===== config.mk =====
export PLATFORM = ihp-sg13g2
export DESIGN_NAME = add_sub_normalize
export DESIGN_NICKNAME = d
export VERILOG_FILES = /design/src/rtl/add_sub_pkg.sv /design/src/rtl/add_sub_lzc.sv /design/src/rtl/add_sub_normalize.sv
export SDC_FILE = /design/constraint.sdc
export NUM_CORES = 1
export LEC_CHECK = 0
export BUFFER_PORTS_ARGS = -buffer_cell sg13g2_buf_2
export CAP_MARGIN = 20
export CORE_MARGIN = 20
export CORE_UTILIZATION = 45
export CTS_CLUSTER_SIZE = 5
export DETAILED_ROUTE_END_ITERATION = 16
export GPL_TIMING_DRIVEN = 1
export PLACE_DENSITY_LB_ADDON = 0.25
export SETUP_SLACK_MARGIN = 0.4
export SYNTH_ARGS = -nofsm -noshare
export SYNTH_HDL_FRONTEND = slang
export SYNTH_HIERARCHICAL = 1
export SYNTH_SLANG_ARGS = --single-unit

===== constraint.sdc =====
create_clock -name i_clk -period 2.7 [get_ports i_clk]
set_input_delay 0.27 -clock i_clk [delete_from_list [all_inputs] [get_ports i_clk]]
set_output_delay 0.27 -clock i_clk [all_outputs]
set_load 0.005 [all_outputs]

===== src/rtl/add_sub_pkg.sv =====
// Shared widths, constants and the stage-1 payload for the add/sub post-normalizer.
package add_sub_pkg;

  localparam int unsigned SIZE_EXP = 8;
  localparam int unsigned SIZE_SUM = 33;
  localparam int unsigned SIZE_MAN = SIZE_SUM - 1;
  localparam int unsigned SIZE_LZC = 6;
  localparam int unsigned SIZE_EXW = SIZE_EXP + 1;

  localparam logic [SIZE_EXP-1:0] EXP_MAX = 8'd255;

  typedef struct packed {
    logic                sign;
    logic [SIZE_EXP-1:0] exp;
    logic [SIZE_SUM-1:0] sum;
    logic                carry;
    logic [SIZE_LZC-1:0] lz;
    logic                allz;
  } s1_t;

endpackage


===== src/rtl/add_sub_lzc.sv =====
// Combinational leading-zero counter; count equals the width when no bit is set.
module add_sub_lzc
  import add_sub_pkg::*;
(
  input  logic [SIZE_MAN-1:0] data,
  output logic [SIZE_LZC-1:0] count,
  output logic                all_zero
);

  // Ascending scan so the highest set bit wins.
  always_comb begin
    count = SIZE_LZC'(SIZE_MAN);
    for (int i = 0; i < int'(SIZE_MAN); i++) begin
      if (data[i]) count = SIZE_LZC'(int'(SIZE_MAN) - 1 - i);
    end
  end

  assign all_zero = ~|data;

endmodule


===== src/rtl/add_sub_normalize.sv =====
// Two-stage elastic normalizer: stage 1 finds the leading one, stage 2 shifts
// it out and adjusts the exponent, flagging zero, underflow and overflow.
module add_sub_normalize
  import add_sub_pkg::*;
(
  input  logic                i_clk,
  input  logic                i_rst,
  input  logic                i_valid,
  output logic                o_ready,
  input  logic                i_sign,
  input  logic [SIZE_EXP-1:0] i_exp,
  input  logic [SIZE_SUM-1:0] i_sum,
  output logic                o_valid,
  input  logic                i_ready,
  output logic                o_sign,
  output logic [SIZE_EXP-1:0] o_exp,
  output logic [SIZE_MAN-1:0] o_man,
  output logic                o_zero,
  output logic                o_underflow,
  output logic                o_exp_ov
);

  logic                s1_valid;
  s1_t                 s1_q;
  logic                s1_en;
  logic                s2_en;
  logic [SIZE_LZC-1:0] lz_cnt;
  logic                lz_allz;

  assign s2_en   = ~o_valid | i_ready;
  assign s1_en   = ~s1_valid | s2_en;
  assign o_ready = s1_en;

  add_sub_lzc u_lzc (
    .data     (i_sum[SIZE_MAN-1:0]),
    .count    (lz_cnt),
    .all_zero (lz_allz)
  );

  // Stage 1: capture operand and leading-zero information.
  always_ff @(posedge i_clk or posedge i_rst) begin
    if (i_rst) begin
      s1_valid <= 1'b0;
      s1_q     <= '0;
    end else if (s1_en) begin
      s1_valid <= i_valid;
      if (i_valid) begin
        s1_q.sign  <= i_sign;
        s1_q.exp   <= i_exp;
        s1_q.sum   <= i_sum;
        s1_q.carry <= i_sum[SIZE_SUM-1];
        s1_q.lz    <= lz_cnt;
        s1_q.allz  <= lz_allz & ~i_sum[SIZE_SUM-1];
      end
    end
  end

  logic                n_sign;
  logic [SIZE_EXP-1:0] n_exp;
  logic [SIZE_MAN-1:0] n_man;
  logic                n_zero;
  logic                n_uf;
  logic                n_ov;
  logic [SIZE_EXW-1:0] exp_w;
  logic [SIZE_EXW-1:0] exp_inc;
  logic [SIZE_EXW-1:0] lz_w;
  logic [SIZE_EXW-1:0] exp_sub;
  logic [SIZE_LZC-1:0] shamt;

  // Stage 2 next values; exponent math is one bit wider so nothing wraps.
  always_comb begin
    exp_w   = SIZE_EXW'(s1_q.exp);
    exp_inc = exp_w + SIZE_EXW'(1);
    lz_w    = SIZE_EXW'(s1_q.lz);
    exp_sub = exp_w - lz_w;
    shamt   = s1_q.lz + SIZE_LZC'(1);

    n_sign = s1_q.sign;
    n_exp  = '0;
    n_man  = '0;
    n_zero = 1'b0;
    n_uf   = 1'b0;
    n_ov   = 1'b0;

    if (s1_q.allz) begin
      n_zero = 1'b1;
      n_sign = 1'b0;
    end else if (s1_q.carry) begin
      if (exp_inc >= SIZE_EXW'(EXP_MAX)) begin
        n_exp = EXP_MAX;
        n_ov  = 1'b1;
      end else begin
        n_exp = SIZE_EXP'(exp_inc);
        n_man = s1_q.sum[SIZE_MAN-1:0];
      end
    end else if (exp_w <= lz_w) begin
      n_uf = 1'b1;
    end else begin
      n_exp = SIZE_EXP'(exp_sub);
      n_man = s1_q.sum[SIZE_MAN-1:0] << shamt;
    end
  end

  // Stage 2: output register, held while downstream stalls.
  always_ff @(posedge i_clk or posedge i_rst) begin
    if (i_rst) begin
      o_valid     <= 1'b0;
      o_sign      <= 1'b0;
      o_exp       <= '0;
      o_man       <= '0;
      o_zero      <= 1'b0;
      o_underflow <= 1'b0;
      o_exp_ov    <= 1'b0;
    end else if (s2_en) begin
      o_valid <= s1_valid;
      if (s1_valid) begin
        o_sign      <= n_sign;
        o_exp       <= n_exp;
        o_man       <= n_man;
        o_zero      <= n_zero;
        o_underflow <= n_uf;
        o_exp_ov    <= n_ov;
      end
    end
  end

endmodule


* Word-level counts from Yosys, hierarchy flattened
Cells that the tools add are included.
** Storage, ports and cells
- Register bits after elaboration :: 95
- Output and inout port bits :: 46
- Logic and storage cells :: 78
** Cells by class
- $add $sub $neg :: 3
- $lt $le $gt $ge :: 2
- Shifts and indexed selects :: 1
- Multiplexer cells :: 48
- Bitwise gates (word level) :: 6
- Reductions and logical operators :: 4
** Operator list (number)
- 6-bit two-way mux :: 32
- 32-bit two-way mux :: 4
- 8-bit two-way mux :: 4
- 32-bit OR reduction :: 1
- 32-bit by 6-bit << shifter with 32-bit output :: 1
- 8-bit by 1-bit adder with 9-bit output, second input constant :: 1
- 9-bit by 8-bit greater-or-equal comparator with 1-bit output, second input constant :: 1
- 8-bit by 6-bit <= comparator with 1-bit output :: 1
- 1-bit two-way mux :: 8
- 8-bit by 6-bit subtractor with 8-bit output :: 1
- 6-bit by 1-bit adder with 6-bit output, second input constant :: 1
- 2-bit AND reduction :: 2
- 1-bit inverter :: 3
- 1-bit OR :: 2
- 1-bit bitwise AND :: 1
- 1-bit zero test :: 1

* Longest topological paths before layout
Gate-level depths: netlist of run 1.
- Word-level depth :: 32
- Mapped depth :: 11
- Mapped depth without buffers :: 7

* By module
Netlist of run 1, hierarchy kept.
** By module, submodules not included
- add_sub_normalize :: times used 1, cells each 595, area each 10908.2 µm², sequential area each 4653.9 µm²
- add_sub_lzc :: times used 1, cells each 76, area each 689.5 µm², sequential area each 0.0 µm²

* Least setup slack after synthesis of run 1
Ideal clock, no wire load.
- Path type :: flip-flop to flip-flop
- Start :: reg s1_q, in the netlist lz_w[0]
- End :: reg o_man[8]
- Setup time :: 0.128 ns
- Data arrival time :: 1.381 ns
- Required time :: 2.572 ns
- Setup slack :: 1.192 ns
- Stages on the path, launching flop included :: 12
- Path buffers :: 4
- Cells stage by stage :: dfrbpq_1 -> buf_8 -> nor2b_2 -> a221oi_1 -> buf_4 -> o21ai_1 -> and4_2 -> or4_1 -> buf_4 -> or2_1 -> buf_4 -> o21ai_1
** Between the ends
- Cells in the longest elaborated chain, start to end :: 5
- Elaborated cells on any way between the ends :: 6
** Ends and longest elaborated chain
- start: declaration :: RTL line add_sub_normalize.sv:24 : s1_t s1_q;
- 6-bit by 1-bit adder with 6-bit output :: RTL line add_sub_normalize.sv:76 : shamt = s1_q.lz + SIZE_LZC'(1);
- 32-bit by 6-bit << shifter with 32-bit output :: RTL line add_sub_normalize.sv:100 : n_man = s1_q.sum[SIZE_MAN-1:0] << shamt;
- 32-bit two-way mux (*) :: RTL line add_sub_normalize.sv:96 : end else if (exp_w <= lz_w) begin
- 32-bit two-way mux (*) :: RTL line add_sub_normalize.sv:88 : end else if (s1_q.carry) begin
- 32-bit two-way mux (*) :: RTL line add_sub_normalize.sv:85 : if (s1_q.allz) begin
- end signal: assignment :: RTL line add_sub_normalize.sv:119 : o_man <= n_man;
- end: declaration :: RTL line add_sub_normalize.sv:17 : output logic [SIZE_MAN-1:0] o_man,
Mark *: on every way between the ends. The rest lies on a longest branch, timed or not.
A chain may end at the register's enable or synchronous reset.

* Worst setup path in the final report of run 1
- Start :: reg s1_q, in the netlist lz_w[0]
- End :: reg o_man[26]
Same word-level chain as after synthesis.

==> impl_metrics.toml, run 1 <==
[final_layout]
utilization_pct = 52.9
seqCellArea_um2 = 4650
drive_gt1_share_pct = 14.3
instances_no_fill = 791
multi_input_area_um2 = 6190
antenna_cells = 0
nets = 838
fill_cells = 1415
areaGrowthSynthToFinish_pct = 13.4

[route]
routed_wl_um = 25900
vias = 5596
drc = 0
drtIter0Drc = 340
antenna_left = 0
routed_via_density = 7.07
dr.pass1.iters = 5
routedWlPerCell_um = 32.8

[clock_tree]
cts_sinks = 95
cts_buffers = 17
clock_latency_ns = 0.30
cts_resized = 0
cts_max_level = 4
root_buffer = "buf_8"
clockBufferDepth = 2
cts_tree = "done"
clk_pin_slew_ns = 0.03

[sta]
tightest_slew_ns = 0.435
drv_slew = 0
setup_viol = 0
timing.final.crit_share_pct = 79.1
setup_tns_ns = 0
max_freq_ghz = 0.468
final_hold_viol_count = 0
rsz0062_at_grt = "no"
fin_skew_ns = 0.00427
maxSlewHeadroom_pct = 82.7
drv_fanout = 1
min_period_ns = 2.14

[global_route]
antenna_found_initial = 0
grt_overflow = 0
grt_pass1_vias = 5800
grt_usage_pct = 8.69
grt_start_max_net_pins = 17
grt_pass1_wl_um = 39400

[setup_path]
crit_fanout = 8
crit_arrival_ns = 2.32
reg2regPathDepth = 9
start_kind = "flip-flop"
end_kind = "flip-flop"
r2r_slack_ns = 0.56
cp_data_required_time_ns = 2.88
critPathKind = "flip-flop to flip-flop"

[pwr]
pwr_density_cell_nw_per_um2 = 370
p_leak_nw = 806
peakVddDrop_uv = 3140
p_total_mw = 4.87

[synthesis]
synthTopCellsByCount = "dfrbpq_1 (95), mux2_1 (78), o21ai_1 (60), a22oi_1 (47), buf_1 (40)"
avgSynthCellArea_um2 = 17.3
synth_area_leaders = "dfrbpq_1 (40%), mux2_1 (12%), mux4_1 (9.2%), o21ai_1 (4.7%), a22oi_1 (4.4%)"
syn-cell-area_um2 = 11600
ys_warn_count = 4
ys.flop_type = "dfrbpq_1"
yosysMostFrequentCell = "dfrbpq_1"
synth_top_cell_by_area = "dfrbpq_1"
synth_cell_types = 33
syn_inst = 671
ys_seq_area_share_pct = 40.1
syn-num-nets = 717
netlist.area_leader.share_pct = 40.1
ys_ff_latch = 95

[min_path]
whs_path_depth = 2
min_path_type = "input pin to flip-flop"

[place]
io_buffers = 91
dp.cells = 768
dp_hpwl_um = 21300
gp_congestion = 0.528

[floorplan]
coreArea_um2 = 24800
nWellTaps = 0
die_y_um = 201
die_area_um2 = 40200
die_w_um = 201
row_count = 41
ios = 92
initial_core_util_pct = 46.7

[run]
cap_violations = 0

[outcome]
outcome = "complete, but fails checks"
violations = "max-fanout violations"
layout by cell type (no fill, tap or decap), types with 2 or more instances in the layout:
cell      Yosys  final
a21o_1        9      9
inv_1        32     33
dfrbpq_1     95     95
buf_16        0     16
nor2b_2       2      2
buf_1        40     75
nor2b_1      14     14
and3_1        2      2
and4_1        3      3
nand3_1      10     10
nor4_1       13     13
nand4_1       6      6
or4_1         3      3
o21ai_1      60     60
a21oi_1      34     34
nand3b_1      3      3
nand2_1      20     20
nor3_1       15     15
a221oi_1     19     19
nand2b_1     24     24
and2_1       22     22
nor2_1       39     39
or2_1         7      7
mux4_1       28     28
xor2_1        5      5
mux2_1       78     78
or3_1         2      2
a22oi_1      47     47
buf_2        17     92
xnor2_1      12     12
sequential cells by signal (all words and copies together) (netlist names):
register,count
o_man,32
exp_w,8
s1_q,35
lz_w,6
o_exp_ov,1
s1_valid,1
o_valid,1
o_underflow,1
o_sign,1
o_exp,8
o_zero,1
worst paths after layout:
check                                         to           startpoint
setup / recovery           o_man[26]$_DFFE_PP0P_  lz_w[0]$_DFFE_PP0P_
max in group asynchronous  o_man[29]$_DFFE_PP0P_                i_rst
setup reg to reg           o_man[26]$_DFFE_PP0P_  lz_w[0]$_DFFE_PP0P_
min in group asynchronous    o_valid$_DFFE_PP0P_                i_rst
hold reg to reg               o_sign$_DFFE_PP0P_   o_sign$_DFFE_PP0P_
hold / removal              s1_valid$_DFFE_PP0P_              i_valid
layer usage:
layer | up-vias | track usage [%] | routed length, um
Metal5 | - | 0 | 31
Metal4 | 6 | 0 | 754
Metal3 | 174 | 15.6 | 13000
Metal2 | 2603 | 19.5 | 12100
Metal1 | 2813 | - | -
report_power, final:
part | total, mW | internal, mW | switching [mW]
clock | 1.31 | 0.888 | 0.420
sequential | 2.44 | 2.26 | 0.182
combinational | 1.13 | 0.585 | 0.540
total | 4.87 | 3.73 | 1.14
area by class of cell:
| class | instances | area share [%] |
|---|---|---|
| clock buffer | 17 | 5.70 |
| sequential | 95 | 35.4 |
| inverter | 32 | 1.32 |
| clock inverter | 1 | 0.0414 |
| timing repair buffer | 167 | 10.5 |
| multi-input combinational | 479 | 47.1 |
worst max-delay path: stages (launching register included):
cell and delay (ns):
dfrbpq_1 0.21, buf_1 0.16, buf_1 0.26, buf_1 0.30, buf_1 0.37, mux4_1 0.32, mux2_1 0.13, a22oi_1 0.10
a21oi_1 0.09, nand2b_1 0.09
metrics by stage:
stage,hold WS (ns),cell area [um2],worst slack (ns)
6_report,0.139,13200,0.563
5_1_grt,0.114,13200,0.428
4_1_cts,0.120,13100,0.566
3_5_place_dp,0.283,12400,0.552
3_3_place_gp,0.279,12400,0.651
2_1_floorplan,0.270,11600,0.584
what timing repair did:
item                       in CTS  in global routing
hold buffers                    0                  0
setup endpoints to repair       0                  5
setup buffers                   0                  5
kinds of logic after synthesis:
family / after synthesis / share of synthesized area, %
and+or+nand+nor: 187 / 14.7
xor gates and xnor gates: 17 / 2.13
AOI/OAI and AO/OA: 169 / 15.1
muxes: 106 / 21.4
buffers and inverters: 97 / 6.49
DFF: 95 / 40.1
No activity file was read; power rests on OpenSTA's default activity.
==> run 2, diff against run 1 <==
==> constraint.sdc (replaced) <==
create_clock -name i_clk -period 1.75 [get_ports i_clk]
set_input_delay 0.175 -clock i_clk [delete_from_list [all_inputs] [get_ports i_clk]]
set_output_delay 0.175 -clock i_clk [all_outputs]
set_load 0.005 [all_outputs]
==> impl_metrics.toml, run 2 (same netlist as run 1, synthesis figures left out) <==
[outcome]
outcome = "complete, but fails checks"
violations = "max-fanout violations"

[setup_path]
crit_fanout = 8
critPathKind = "flip-flop to flip-flop"
start_kind = "flip-flop"
end_kind = "flip-flop"
reg2regPathDepth = 9
cp_data_required_time_ns = 1.93
crit_arrival_ns = 1.70

[clock_tree]
cts_sinks = 95
clockBufferDepth = 2
clk_pin_slew_ns = 0.03
cts_max_level = 4
clock_latency_ns = 0.31
cts_tree = "done"
root_buffer = "buf_8"
cts_buffers = 17

[global_route]
grt_start_max_net_pins = 17
grt_pass1_wl_um = 40200
antenna_found_initial = 0
grt_usage_pct = 8.81
grt_pass1_vias = 5854
grt_overflow = 0

[route]
dr.pass1.iters = 5
routed_via_density = 6.85
routedWlPerCell_um = 31.5
vias = 5749
antenna_left = 0
drtIter0Drc = 380
routed_wl_um = 26500
drc = 0

[floorplan]
initial_core_util_pct = 46.7
die_area_um2 = 40200
ios = 92
row_count = 41
coreArea_um2 = 24800
die_w_um = 201
die_y_um = 201
nWellTaps = 0

[final_layout]
fill_cells = 1339
utilization_pct = 56.2
multi_input_area_um2 = 6310
largest_reg_flops = 35
fin_area_um2 = 14000
instances_no_fill = 839
nets = 886
regMostFlops = "s1_q"
antenna_cells = 0
layout_commonest_cell = "buf_2"
top_regs = "s1_q (35), o_man (32)"
areaGrowthSynthToFinish_pct = 20.4
seqCellArea_um2 = 4660
final_cell_mix = "buf_2 (117), dfrbpq_1 (90), buf_1 (79)"
drive_gt1_share_pct = 22.6

[sta]
fin_skew_ns = 0.0229
rsz0062_at_grt = "yes"
final_hold_viol_count = 0
drv_slew = 0
maxSlewHeadroom_pct = 84.8
tightest_slew_ns = 0.381
setup_viol = 0
timing.hold.ws_ns = 0.0449
drv_fanout = 1
setup_tns_ns = 0
max_freq_ghz = 0.654
timing.final.crit_share_pct = 87.3
min_period_ns = 1.53

[place]
io_buffers = 91
dp.cells = 787
placed_area_um2 = 12600
gp_congestion = 0.524
dp_hpwl_um = 21500

[pwr]
pwr_density_cell_nw_per_um2 = 551
peakVddDrop_uv = 7820
p_leak_nw = 780

[min_path]
min_path_type = "input pin to flip-flop"
whs_path_depth = 2

[run]
cap_violations = 0
==> run 2: cell types whose count changed in the layout (fill, tap and decap cells not counted), moves of 4 or more <==
cell,before,now
buf_2,92,117
buf_8,1,14
a21oi_1,34,26
a21oi_2,0,8
buf_4,0,5
dfrbpq_1,95,90
dfrbpq_2,0,5
mux2_1,78,73
mux2_2,0,5
buf_1,75,79
==> run 2: timing repair <==
action,4_1_cts,5_1_grt
pin swaps,18,28
endpoints found under the setup margin,41,49
setup buffers,28,6
hold buffers,0,0
gates resized for setup,55,21
endpoints found under the hold margin,0,0
==> run 2: where the power goes <==
part | total (mW) | switching, mW | internal, mW
clock | 2.00 | 0.629 | 1.37
combinational | 1.93 | 0.891 | 1.04
sequential | 3.76 | 0.277 | 3.49
total | 7.69 | 1.80 | 5.90
==> run 2: stage by stage <==
step	setup slack (ns)	power [mW]
floorplan	0.296	4.89
global placement	0.121	5.51
detailed placement	0.0337	5.56
CTS	0.224	7.68
global route	0.125	8.02
finish	0.222	7.69
==> run 2: worst paths after layout <==
check / from / end / slack [ns]
max: lz_w[1]$_DFFE_PP0P_ / o_man[12]$_DFFE_PP0P_ / 0.22
min: i_valid / s1_valid$_DFFE_PP0P_ / 0.04
max reg2reg: lz_w[1]$_DFFE_PP0P_ / o_man[12]$_DFFE_PP0P_ / 0.22
min reg2reg: o_exp_ov$_DFFE_PP0P_ / o_exp_ov$_DFFE_PP0P_ / 0.28
max in group asynchronous: i_rst / o_man[23]$_DFFE_PP0P_ / 1.10
min in group asynchronous: i_rst / o_valid$_DFFE_PP0P_ / 0.14
==> run 2: critical path: stages (launching register included) <==
cell	delay (ns)
dfrbpq_2	0.20
nand2b_1	0.10
a221oi_1	0.17
buf_2	0.15
o21ai_1	0.09
and4_2	0.11
or4_1	0.22
buf_8	0.09
or2_2	0.18
o21ai_1	0.11
==> run 2: final cells by class <==
class                   instances  share of cell area [%]
repair buffers                215                    14.8
inverters                      32                    1.27
clock buffers                  17                    5.37
flip-flops and latches         95                    33.4
clock inverters                 1                  0.0390
multi-input cells             479                    45.2
==> run 2: routing by layer <==
metal,vias up,global-route usage [%],wire length [um]
Metal1,2898,-,-
Metal2,2628,20.2,12300
Metal3,223,15.4,13100
Metal4,0,0.122,993
Metal5,-,0,0
==> run 3, diff against run 2 <==
--- a/config.mk
+++ b/config.mk
@@ -12,7 +12,7 @@
 export CTS_CLUSTER_SIZE = 5
 export DETAILED_ROUTE_END_ITERATION = 16
 export GPL_TIMING_DRIVEN = 1
-export PLACE_DENSITY_LB_ADDON = 0.25
+export PLACE_DENSITY = 0.65
 export SETUP_SLACK_MARGIN = 0.4
 export SYNTH_ARGS = -nofsm -noshare
 export SYNTH_HDL_FRONTEND = slang
==> impl_metrics.toml, run 3 (same netlist as run 1, synthesis figures left out) <==
[sta]
tightest_slew_ns = 0.373
min_period_ns = 1.53
setup_tns_ns = 0
setup_viol = 0
final_hold_viol_count = 0
timing.hold.ws_ns = 0.0494
drv_fanout = 1
max_freq_ghz = 0.653
timing.final.crit_share_pct = 87.5
maxSlewHeadroom_pct = 85.1
fin_skew_ns = 0.00863
drv_slew = 0
rsz0062_at_grt = "yes"

[setup_path]
cp_data_required_time_ns = 1.92
cp_slowest_cell = "dfrbpq_1"
crit_top_cell = "buf_1"
crit_end = "o_exp[4]$_DFFE_PP0P_"
critPathLaunch = "lz_w[1]$_DFFE_PP0P_"
worstPathCellList = "nor2b_2, a221oi_1, buf_2, o21ai_1, buf_1, buf_1, buf_1, buf_1, buf_1, buf_2, buf_2, a21o_1, nand3_1, a22oi_1"
r2r-start = "lz_w[1]$_DFFE_PP0P_"
crit_family = "buffers and inverters"
critical_path_buf_inv_count = 8
start_kind = "flip-flop"
critPathKind = "flip-flop to flip-flop"
r2r-end = "o_exp[4]$_DFFE_PP0P_"
reg2regPathDepth = 14
crit_arrival_ns = 1.71
end_kind = "flip-flop"
crit_fanout = 6
r2r_slack_ns = 0.22
crit_cells = 14
max_stage_delay_ns = 0.20

[global_route]
grt_start_max_net_pins = 17
grt_overflow = 0
grt_pass1_vias = 6075
antenna_found_initial = 0
grt_pass1_wl_um = 41800
grt_usage_pct = 9.11

[clock_tree]
cts_buffers = 17
cts_tree = "done"
root_buffer = "buf_8"
postCtsHoldBufs = 0
cts_max_level = 4
clock_latency_ns = 0.30
clockBufferDepth = 2
cts_sinks = 95
clk_pin_slew_ns = 0.03

[place]
io_buffers = 91
placed_area_um2 = 12600
gp_congestion = 0.532
dp_hpwl_um = 21700

[pwr]
peakVddDrop_uv = 26100
p_total_mw = 7.73
pwr_density_cell_nw_per_um2 = 551
p_leak_nw = 779

[final_layout]
fin_area_um2 = 14000
final_cell_mix = "buf_2 (116), dfrbpq_1 (86), buf_1 (79)"
drive_gt1_share_pct = 22.5
nets = 890
largest_reg_flops = 35
utilization_pct = 56.5
areaGrowthSynthToFinish_pct = 21.0
top_regs = "s1_q (35), o_man (32)"
antenna_cells = 0
regMostFlops = "s1_q"
layout_commonest_cell = "buf_2"

[route]
antenna_left = 0
routed_wl_um = 27800
routed_via_density = 7.11
vias = 5995
drtIter0Drc = 423
dr.pass1.iters = 4
routedWlPerCell_um = 33.0
drc = 0

[floorplan]
ios = 92
die_w_um = 201
coreArea_um2 = 24800
nWellTaps = 0
row_count = 41
die_y_um = 201
initial_core_util_pct = 46.7
die_area_um2 = 40200

[min_path]
min_path_type = "input pin to flip-flop"
whs_path_depth = 2

[outcome]
outcome = "complete, but fails checks"
violations = "max-fanout violations"

[run]
cap_violations = 0
==> run 3: changes by cell type in the layout (fill, tap and decap cells not counted), sizes merged <==
cell  change
buf       +4
==> run 3: cell type report <==
cell class                 instances  area (um2)
fill                            1318       10800
sequential                        95        4670
clock buffer                      17         749
inverter                          32         176
multi-input combinational        479        6290
timing repair buffer             219        2150
clock inverter                     1        5.44
==> run 3: worst reg2reg max path, stage delays in order (launching register included) <==
cell      delay, ns
dfrbpq_1       0.20
nor2b_2        0.16
a221oi_1       0.06
buf_2          0.13
o21ai_1        0.12
buf_1          0.09
buf_1          0.06
buf_1          0.06
buf_1          0.06
buf_1          0.06
buf_2          0.07
buf_2          0.07
a21o_1         0.10
nand3_1        0.08
a22oi_1        0.08
==> run 3: per-stage QoR <==
step                setup slack [ns]  instances
finish                         0.219        843
global route                   0.130        843
CTS                            0.281        833
detailed placement            0.0734        785
global placement               0.150        785
floorplan                      0.296        671
==> run 3: how the worst min path moves through the flow <==
stage / slack, ns / endpoint / startpoint
after floorplan: 0.27 / o_sign$_DFFE_PP0P_ / o_sign$_DFFE_PP0P_
after global placement: 0.28 / o_exp[3]$_DFFE_PP0P_ / o_exp[3]$_DFFE_PP0P_
final: 0.05 / s1_valid$_DFFE_PP0P_ / i_valid
after detailed placement: 0.28 / o_exp_ov$_DFFE_PP0P_ / o_exp_ov$_DFFE_PP0P_
after global routing: 0.03 / s1_valid$_DFFE_PP0P_ / i_valid
after CTS: 0.03 / s1_valid$_DFFE_PP0P_ / i_valid
==> run 3: routing by layer <==
metal   vias to the layer above  track usage, %  routed length (um)
Metal1                     2907               -                   -
Metal2                     2821            20.7               12800
Metal3                      264            15.9               13600
Metal4                        3           0.300                1440
Metal5                        -               0                  22
==> run 3: power by group <==
group	internal [mW]	switching, mW
Sequential	3.49	0.289
Clock	1.37	0.650
Combinational	1.03	0.902
Total	5.89	1.84
==> run 3: repair_timing <==
item / 4_1_cts / 5_1_grt
gates resized for setup: 54 / 31
endpoints found under the setup margin: 41 / 41
pin swaps: 17 / 28
setup buffers: 30 / 10
